### config.mk
export PLATFORM = ihp-sg13g2
export DESIGN_NAME = icache_responder
export DESIGN_NICKNAME = d
export VERILOG_FILES = /design/src/rtl/icache_responder.sv
export SDC_FILE = /design/constraint.sdc
export NUM_CORES = 1
export LEC_CHECK = 0
export CORE_MARGIN = 25
export CORE_UTILIZATION = 25
export DETAILED_ROUTE_END_ITERATION = 7
export DONT_BUFFER_PORTS = 1
export HOLD_SLACK_MARGIN = 0.12
export PLACE_DENSITY = 0.48
export SETUP_SLACK_MARGIN = 0.5
export SYNTH_ARGS = -nofsm -noshare
export SYNTH_HDL_FRONTEND = slang
export SYNTH_SLANG_ARGS = --single-unit
export TNS_END_PERCENT = 100
### constraint.sdc
create_clock -name CLK -period 4.7 [get_ports CLK]
set_input_delay 0.47 -clock CLK [delete_from_list [all_inputs] [get_ports CLK]]
set_output_delay 0.47 -clock CLK [all_outputs]
set_load 0.03 [all_outputs]
### src/rtl/icache_responder.sv
// Direct-mapped one-word-per-frame instruction cache on the datapath fetch channel.
// Latency: hits answer in the same cycle; a miss costs one detect cycle plus (wait+1) MISS cycles.
// Backpressure: iwait stalls the MISS state; the latched miss address fills even if the fetch moves on.
module icache_responder #(
    parameter int SETS = 16
) (
    input  logic        CLK,
    input  logic        nRST,
    input  logic        imemREN,
    input  logic [31:0] imemaddr,
    output logic        ihit,
    output logic [31:0] imemload,
    input  logic        flush,
    output logic        iREN,
    output logic [31:0] iaddr,
    input  logic        iwait,
    input  logic [31:0] iload,
    output logic [31:0] hit_count
);

    localparam int IDX_W = $clog2(SETS);
    localparam int TAG_W = 32 - 2 - IDX_W;

    typedef enum logic [0:0] {
        IDLE = 1'b0,
        MISS = 1'b1
    } state_t;

    state_t             state_q, state_d;
    logic [SETS-1:0]    valid_q, valid_d;
    logic [31:0]        miss_addr_q, miss_addr_d;
    logic [31:0]        hit_count_q, hit_count_d;

    // Tag and data storage; contents are meaningless until the matching valid bit is set.
    logic [TAG_W-1:0]   tag_q  [SETS];
    logic [31:0]        data_q [SETS];

    logic [IDX_W-1:0]   req_idx;
    logic [TAG_W-1:0]   req_tag;
    logic [IDX_W-1:0]   fill_idx;
    logic [TAG_W-1:0]   fill_tag;
    logic               hit;
    logic               fill_en;

    assign req_idx  = imemaddr[IDX_W+1:2];
    assign req_tag  = imemaddr[31:IDX_W+2];
    assign fill_idx = miss_addr_q[IDX_W+1:2];
    assign fill_tag = miss_addr_q[31:IDX_W+2];

    // Lookup is only answered from IDLE; a flush in the same cycle suppresses the hit.
    always_comb begin
        hit = 1'b0;
        if (state_q == IDLE && imemREN && !flush && valid_q[req_idx]
            && tag_q[req_idx] == req_tag) begin
            hit = 1'b1;
        end
    end

    assign ihit      = hit;
    assign imemload  = hit ? data_q[req_idx] : 32'h0;
    assign iREN      = (state_q == MISS);
    assign iaddr     = (state_q == MISS) ? miss_addr_q : 32'h0;
    assign hit_count = hit_count_q;

    // A fill lands only when memory answers, the miss was not flushed and reset is not asserted.
    assign fill_en = (state_q == MISS) && !iwait && !flush && nRST;

    // Next-state for the control registers: flush dominates, then the fill, then new misses.
    always_comb begin
        state_d     = state_q;
        valid_d     = valid_q;
        miss_addr_d = miss_addr_q;
        hit_count_d = hit_count_q + (hit ? 32'd1 : 32'd0);
        if (flush) begin
            valid_d = '0;
            state_d = IDLE;
        end else begin
            case (state_q)
                IDLE: begin
                    if (imemREN && !hit) begin
                        // Low two bits are forced to zero: memory is word addressed.
                        miss_addr_d = imemaddr & 32'hFFFF_FFFC;
                        state_d     = MISS;
                    end
                end
                MISS: begin
                    if (!iwait) begin
                        valid_d[fill_idx] = 1'b1;
                        state_d           = IDLE;
                    end
                end
                default: state_d = IDLE;
            endcase
        end
    end

    // Control registers with synchronous active-low reset.
    always_ff @(posedge CLK) begin
        if (!nRST) begin
            state_q     <= IDLE;
            valid_q     <= '0;
            miss_addr_q <= 32'h0;
            hit_count_q <= 32'h0;
        end else begin
            state_q     <= state_d;
            valid_q     <= valid_d;
            miss_addr_q <= miss_addr_d;
            hit_count_q <= hit_count_d;
        end
    end

    // Frame write on fill; the indexed frame is overwritten unconditionally.
    always_ff @(posedge CLK) begin
        if (fill_en) begin
            tag_q[fill_idx]  <= fill_tag;
            data_q[fill_idx] <= iload;
        end
    end

endmodule

After elaboration in Yosys (flattened, before gate mapping)
Memories as Yosys holds them, arrays and structs flattened. Cells that the tools add are included.

Logic and storage cells: 44. Output and inout port bits: 98. Memories: 2. Bits in read-only memories: 0. Bits in latches: 0. Bits in writable memories: 928. Bits in registers: 79.

Memory list: data_q (words 16, bits a word 32, read ports 1, clocked after Yosys merged registers in 0, wr ports 1, RTL line 36) `logic [31:0] data_q [SETS];`; tag_q (words 16, bits a word 26, read ports 1, clocked after Yosys merged registers in 0, wr ports 1, RTL line 35) `logic [TAG_W-1:0] tag_q [SETS];`.

Order comparisons: 3. Bitwise operators: 5. Reductions and logical operators: 15. Divide/modulo/power cells: 0. Shift operators: 0. $mul: 0. Add/sub/neg operators: 1. Multiplexer cells: 13. Equality and inequality tests: 1.

Operators with widths (count): 32-bit two-way mux (2); 32-bit by 1-bit adder with 32-bit output (1); 26-bit equality test (1); 16-bit bitwise OR (1); 4-bit by 5-bit < comparator with 1-bit output, second input constant (2); 1-bit logical AND (9); 1-bit two-way mux (8); 1-bit binary-select mux with 4-bit select (1); 1-bit demux with 4-bit select (1); 4-bit by 1-bit >= comparator with 1-bit output, second input constant (1); 1-bit NOT (4); 1-bit logical NOT (3); 3-bit AND reduction (1); 1-bit case mux with 2 select lines (1); 2-bit AND reduction (1); 2-bit OR reduction (1).

Logic depth before layout (Yosys ltp)
Gate-level depths: netlist of the first run.

Word-level depth: 10. Gate-level depth with buffers: 15.

Worst setup path after synthesis of the first run
No wires, ideal clock.

Kind: input -> output. From: input imemaddr[4]. To: output imemload[10]. Setup slack: 2.105 ns. Buffers on the path: 5. Cell stages on the path: 13. Arrival time: 2.125 ns. Cells stage by stage: buf_16 -> buf_8 -> mux4_1 -> mux4_1 -> xor2_1 -> a21oi_1 -> o21ai_1 -> or4_1 -> or4_1 -> buf_2 -> buf_4 -> buf_4 -> nor2b_1.

Word-level cells in the longest chain between the ends: 6.

Ends and longest elaborated chain: start, declared (RTL line 10) `input logic [31:0] imemaddr,`; parallel branches: the longest is 5 deep, another holds memory 16 x 26 bit; 32-bit two-way mux (*) (RTL line 60) `assign imemload = hit ? data_q[req_idx] : 32'h0;`; end, declared (RTL line 12) `output logic [31:0] imemload,`.

Mark *: on every way between the ends. The select of a mux whose other input is x is not followed.

Worst setup path in the final report of the first run
From: input imemaddr[4]. To: output imemload[11].

Same word-level chain as after synthesis.

==> results of run 1 <==
-- flip-flops by register name, summed over array words and instances (netlist names) --
name / count
tag_q: 416
iREN: 1
valid_q: 16
hit_count: 32
miss_addr_q: 30
data_q: 512
-- kinds of logic after synthesis --
| logic type | count (synthesis) | share of synthesized area, % |
|---|---|---|
| compound gates | 70 | 0.813 |
| flops | 1007 | 56.8 |
| mux | 1310 | 33.3 |
| buf+inv | 397 | 4.53 |
| xor+xnor | 36 | 0.602 |
| other cells | 2 | 0.0167 |
| simple gates | 358 | 3.88 |
-- through the flow --
step	area [um^2]	setup WS [ps]	util, %
2_1_floorplan	94100	2100	-
3_3_place_gp	93600	337	27.1
3_5_place_dp	93600	305	27.1
4_1_cts	103000	533	29.7
5_1_grt	103000	465	29.9
6_report	103000	1050	29.9
-- repair_timing --
item / in CTS / in global routing
endpoints found under the setup margin: 33 / 33
gates cloned: 0 / 1
setup buffers: 1 / 4
pin swaps: 1 / 2
hold buffers: 56 / 3
hold endpoints to repair: 461 / 30
gates resized for setup: 5 / 8
-- path summary, 6_finish.rpt --
path / end / slack, ps / cells after the start
setup / recovery: imemload[11] / 1050 / 16
hold / removal: hit_count[25] / 180 / 2
setup reg to reg: data_q[8][23] / 2130 / 6
hold reg to reg: valid_q[2] / 300 / 2
-- worst max-delay path, delay by kind of cell --
kind,cells,cell delay [ps]
simple gates,3,570
mux,2,580
compound gates,2,220
buf+inv,8,1100
xor+xnor,1,120
-- report_power, final --
part | internal, mW | total (mW) | switching [mW]
combinational | 0.418 | 0.751 | 0.333
sequential | 11.8 | 11.9 | 0.0574
clock | 5.48 | 8.28 | 2.79
-- placed cells by master (no fill, tap or decap), drive strengths merged, types with 3 or more instances in the layout --
cell type,instances
mux2,1052
dfrbpq,1007
tiehi,1007
buf,591
mux4,258
and2,99
nor2,69
dlygate4sd3,59
nand2,39
nor2b,39
inv,33
o21ai,32
xnor2,28
nand3,20
nor3,18
a21oi,16
antennanp,14
nand2b,13
nand4,13
or4,12
a21o,11
xor2,8
a22oi,8
or3,8
and4,7
or2,6
and3,6
nor4,5
nand3b,4
a221oi,3
-- final cells by class --
class,count,area share (%)
Antenna cell,14,0.0738
Clock buffer,177,7.78
Clock inverter,1,0.00527
Inverter,32,0.172
Multi-Input combinational cell,1774,32.5
Sequential cell,1007,47.8
Tie cell,1009,7.09
Timing Repair Buffer,473,4.63
-- routing by layer --
| layer | up-vias | track usage [%] |
|---|---|---|
| Metal4 | 16 | 0 |
| Metal5 | - | 0 |
| Metal2 | 12600 | 13.1 |
| Metal3 | 183 | 10.4 |
| Metal1 | 14200 | - |
-- synth_stat cells (all sizes together) (20+ instances only) --
| cell | instances | share of area (%) |
|---|---|---|
| xnor2 | 28 | 0.47 |
| inv | 32 | 0.20 |
| and2 | 99 | 1.0 |
| mux2 | 1052 | 22 |
| dfrbpq | 1007 | 57 |
| buf | 365 | 4.3 |
| nand2 | 39 | 0.33 |
| nand3 | 20 | 0.21 |
| nor2 | 69 | 0.58 |
| nor2b | 39 | 0.41 |
| mux4 | 258 | 11 |
| o21ai | 32 | 0.33 |
==> out/metrics.cfg, run 1 <==
[outcome]
status=finished with violations
violations=max-fanout violations

[power]
ir_worst_vdd_v=0.00360
power_mw=20.9
p_leak_nw=15800
p_per_area_nw_per_um2=202

[worst_setup_path]
cp-end-kind=primary output
critPathLaunch=imemaddr[4]
max_stage_delay_ps=320
startpoint_type=primary input
path_cells=buf_16 > buf_1 > buf_1 > buf_1 > mux4_1 > mux4_1 > xor2_1 > a21oi_1 > o21ai_1 > or4_1 > or4_2 > buf_8 > buf_8 > buf_4 > nor2b_1 > buf_4
critPathKind=primary input to primary output
worstReg2RegStart=iREN
cp_common_cell=buf_1
critPathArrivalTime_ps=3180
critPathMaxFanout=124
worstPathRequired_ps=4230
crit_slowest_cell=mux4_1

[floorplan]
design.die.area_um2=409000
coreArea_um2=345000
die_h_um=639
row_count=155
initial_core_util_pct=25.2
nWellTaps=0
die_w_um=639
pin_count=167

[sta]
setup_violations=0
setup-tns-final_ps=0
drv_slew=0
drv_fanout=6
skew_ps=20.1
rsz0062_at_grt=false
holdWs_ps=185
worst_pin_slew_ps=883
hold_viol=0
layout_min_cycle_time_ps=3650
fmax_ghz=0.274
relSlewSlack_pct=64.8
finalCritPeriodShare_pct=77.7

[routing]
vias=27000
avgViaCountPerCell=6.01
first_pass_iters=4
routed_wire_length_per_instance_um=42.7
dr_wl_metal4_um=2170
ant_nets=0
routed_wl_um=192000
drcViolationCount=0
drt_iter0_drc=958
dr.max_layer_used=Metal5
dr_wl_metal3_um=92900
wl_metal2_um=96600

[worst_hold_path]
min-delay-start=nRST
hold_class=primary input to flip-flop

[global_routing]
grt_pass1_wl_um=264000
gr-usage-all-layers_pct=5.84
antenna_found_initial=8
grt_pass1_vias=29800
grt_start_max_net_pins=199
grt-ovfl-total=0

[synth]
yosysUniqueCellTypes=39
avgSynthCellArea_um2=27.3
ys_warn_count=1
synth_flop_cell=dfrbpq_1
syn-cell-area_um2=86800
synthCells=3180
synth_seq_cells=1007
yosysSeqAreaShare_pct=56.8

[layout]
final_cells=4487
fill_cells=21800
syn_to_final_growth_pct=19.0
regArea_um2=49300
drive_gt1_share_pct=6.86
final_nets=4541
multiInputGateArea_um2=33500

[placement]
place_inst=4172
port_buffers=0
place_hpwl_um=129000
gp_congestion=0.488

[flow_run]
drv_cap=0

[cts]
numCtsBuffers=175
clkLatencyLatePin_ps=430
path_clk_slew_ps=20
cts_root_buffer=buf_16
tritoncts=done
cts_sinks=1007
clockBufferDepth=4
cts_htree_levels=5

Power figures use the tool's default switching activity.
==> inputs of run 2 (changes only) <==
--- a/config.mk
+++ b/config.mk
@@ -5,12 +5,13 @@
 export SDC_FILE = /design/constraint.sdc
 export NUM_CORES = 1
 export LEC_CHECK = 0
+export ABC_AREA = 1
 export CORE_MARGIN = 25
 export CORE_UTILIZATION = 25
 export DETAILED_ROUTE_END_ITERATION = 7
 export DONT_BUFFER_PORTS = 1
 export HOLD_SLACK_MARGIN = 0.12
-export PLACE_DENSITY = 0.48
+export PLACE_DENSITY = 0.49
 export SETUP_SLACK_MARGIN = 0.5
 export SYNTH_ARGS = -nofsm -noshare
 export SYNTH_HDL_FRONTEND = slang
==> constraint.sdc (replaced) <==
create_clock -name CLK -period 3 [get_ports CLK]
set_input_delay 0.3 -clock CLK [delete_from_list [all_inputs] [get_ports CLK]]
set_output_delay 0.3 -clock CLK [all_outputs]
set_load 0.03 [all_outputs]
==> run 2 against run 1 <==
The flow finishes with violations (max-fanout violations, negative setup slack); total power grew 60%; final cell count grew 70%; clock power grew 58%; clock skew grew 28 ps; synthesized cell count grew 85%; global-route usage grew 1.2 points; critical endpoint is now hit_count[8]; highest routed layer unchanged.
==> out/metrics.cfg, run 2 <==
[floorplan]
die_h_um=650  ; +1.7%
design.die.area_um2=423000  ; +3.4%
pin_count=167  ; unchanged
row_count=158  ; +1.9%
nWellTaps=0  ; unchanged
die_w_um=650  ; +1.7%
initial_core_util_pct=25.1  ; -0.034 points
coreArea_um2=358000  ; +3.8%

[routing]
ant_nets=0  ; unchanged
routed_wire_length_per_instance_um=31.1  ; -27%
wl_metal2_um=119000  ; +23%
avgViaCountPerCell=5.63  ; -6.3%
first_pass_iters=5  ; +1
drcViolationCount=0  ; unchanged
dr_wl_metal3_um=115000  ; +23%
vias=43000  ; +60%
routed_wl_um=237000  ; +24%
drt_iter0_drc=2001  ; +110%
dr_wl_metal4_um=3630  ; +67%

[sta]
drv_slew=0  ; unchanged
finalCritPeriodShare_pct=121
drv_fanout=4  ; -2
rsz0062_at_grt=true
worst_pin_slew_ps=627  ; -256 ps
holdWs_ps=74.3  ; -111 ps
hold_viol=0  ; unchanged
setup_ws_ps=-631  ; -1680 ps
skew_ps=48.1  ; +28.0 ps
fmax_ghz=0.275
relSlewSlack_pct=75.0  ; +10 points
layout_min_cycle_time_ps=3630
setup_violations=91  ; +91

[synth]
synth_common_cells=1431 x nand2_1, 1154 x o21ai_1, 1007 x dfrbpq_1
avgSynthCellArea_um2=15.3  ; -44%
yosysUniqueCellTypes=30  ; -23%
ys_warn_count=1  ; unchanged
syn-cell-area_um2=90000  ; +3.7%
synthCells=5881  ; +85%
synth_flop_cell=dfrbpq_1
synth_top_area_share_pct=54.8  ; -2.0 points
yosysSeqAreaShare_pct=54.8  ; -2.0 points
synth_seq_cells=1007  ; unchanged
synth.most_common_cell=nand2_1
synth_area_leaders=dfrbpq_1 55%, o21ai_1 12%, nand2_1 12%
yosysTopAreaCell=dfrbpq_1

[global_routing]
grt_pass1_vias=44100  ; +48%
gr-usage-all-layers_pct=7.00  ; +1.2 points
grt_pass1_wl_um=341000  ; +29%
antenna_found_initial=6  ; -2
grt_start_max_net_pins=229  ; +15%
grt-ovfl-total=0  ; unchanged

[placement]
dp_slack_ps=-2090  ; -2400 ps
gp_congestion=0.486  ; -0.29%
port_buffers=0  ; unchanged
place_hpwl_um=171000  ; +33%

[worst_setup_path]
max_stage_delay_ps=150  ; -170 ps
cp_common_cell=buf_1
worstPathRequired_ps=3280  ; -950 ps
critPathKind=primary input to flip-flop
crit_family=buffers and inverters
critPathMaxFanout=228  ; +84%
startpoint_type=primary input
critical_path_buf_inv_count=28  ; +20
critPathArrivalTime_ps=3910  ; +730 ps
crit_slowest_cell=buf_16
cp-end-kind=flip-flop

[outcome]
status=finished with violations
violations=max-fanout violations, negative setup slack

[power]
comb_power_share_pct=4.8  ; +1.2 points
internal-power_mw=27.8  ; +57%
sw_frac_of_total_pct=16.7  ; +1.5 points
power_mw=33.4  ; +60%
p_leak_nw=15900  ; +0.67%
clkPwrFrac_pct=39.2  ; -0.5 points
p_per_area_nw_per_um2=296  ; +47%
p_seq_share_pct=56.0  ; -0.7 points
p_sw_mw=5.56  ; +75%
ir_worst_vdd_v=0.0140  ; +290%

[cts]
path_clk_slew_ps=30  ; about the same
cts_root_buffer=buf_16
clockBufferDepth=4  ; unchanged
tritoncts=done
numCtsBuffers=176  ; +0.57%
cts_sinks=1007  ; unchanged
clkLatencyLatePin_ps=450  ; +20 ps
cts_htree_levels=5  ; unchanged

[layout]
drive_gt1_share_pct=7.81  ; +0.95 points
largest_reg_flops=512  ; unchanged
fill_cells=23900  ; +9.4%
top_register=data_q
final_common_cell=nand2_1
final_nets=7707  ; +70%
syn_to_final_growth_pct=25.0
final_cell_mix=1402 x nand2_1, 1154 x o21ai_1, 1007 x dfrbpq_1, 1007 x tiehi, 752 x buf_1

[flow_run]
drv_cap=0  ; unchanged

[worst_hold_path]
hold_class=primary input to flip-flop

-- run 2: cell types whose count changed after synthesis, moves of 52 or more --
cell | before | now
nor2_1 | 68 | 120
buf_2 | 86 | 17
mux2_1 | 1052 | 0
mux4_1 | 258 | 0
and2_1 | 99 | 7
nand2b_1 | 13 | 241
nand2_1 | 39 | 1431
inv_1 | 30 | 385
buf_1 | 216 | 424
a21oi_1 | 16 | 254
nand3_1 | 20 | 600
o21ai_1 | 32 | 1154
-- run 2: cells by family after synthesis --
group                  Yosys count  synth area share (%)
AO/OA/AOI/OAI                 1409                  14.2
XOR/XNOR                         6                0.0968
buffers and inverters          913                  8.03
flip-flops                    1007                  54.8
other                            2                0.0161
AND/OR/NAND/NOR               2544                  22.8
-- run 2: final cells by class --
class | count | area, um^2 | area share (%)
antenna | 3 | 16.3 | 0.0145
clock buffer | 177 | 8030 | 7.13
clock inverter | 3 | 27.2 | 0.0242
inverter | 387 | 2180 | 1.93
multi-input combinational | 3959 | 33900 | 30.1
sequential | 1007 | 49300 | 43.8
tie | 1009 | 7320 | 6.51
timing repair buffer | 1098 | 11700 | 10.4
-- run 2: path summary, 6_finish.rpt --
| path | from | to | slack [ps] | cells past startpoint |
|---|---|---|---|---|
| max reg2reg | tag_q[7][1] | hit_count[8] | -180 | 35 |
| max | imemaddr[4] | hit_count[8] | -630 | 45 |
| min reg2reg | data_q[8][29] | data_q[8][29] | 280 | 2 |
| min | imemaddr[5] | miss_addr_q[5] | 70 | 2 |
-- run 2: per-stage QoR --
| stage | utilization, % | instances | instance area [um^2] | setup TNS (ps) |
|---|---|---|---|---|
| final | 31.4 | 7643 | 113000 | -29410 |
| after floorplan | - | 6888 | 97400 | 0 |
| after global routing | 31.4 | 7641 | 113000 | -78790 |
| after global placement | 28.2 | 7303 | 101000 | -130360 |
| after detailed placement | 28.2 | 7304 | 101000 | -146180 |
| after CTS | 31.2 | 7608 | 112000 | -41190 |
-- run 2: timing repair --
| action | 4_1_cts | 5_1_grt |
|---|---|---|
| gates resized for setup | 185 | 102 |
| pin swaps | 49 | 67 |
| endpoints found under the hold margin | 162 | 36 |
| endpoints found under the setup margin | 96 | 98 |
| hold buffers | 60 | 5 |
| setup buffers | 64 | 27 |
-- run 2: layer usage --
layer / share of wire (%) / vias up / track usage (%)
Metal3: 48 / 558 / 12.5
Metal2: 50 / 19900 / 15.7
Metal1: - / 22600 / -
Metal5: 0.039 / - / 0
Metal4: 1.5 / 14 / 0.0212
-- run 2: power groups by stage --
stage / logic (mW) / registers, mW / clock network [mW]
final: 1.59 / 18.7 / 13.1
after global routing: 1.82 / 18.7 / 13.8
after CTS: 1.56 / 18.7 / 13.2
after detailed placement: 1.43 / 18.8 / 0
after global placement: 1.42 / 18.8 / 0
after floorplan: 1.08 / 18.8 / 0
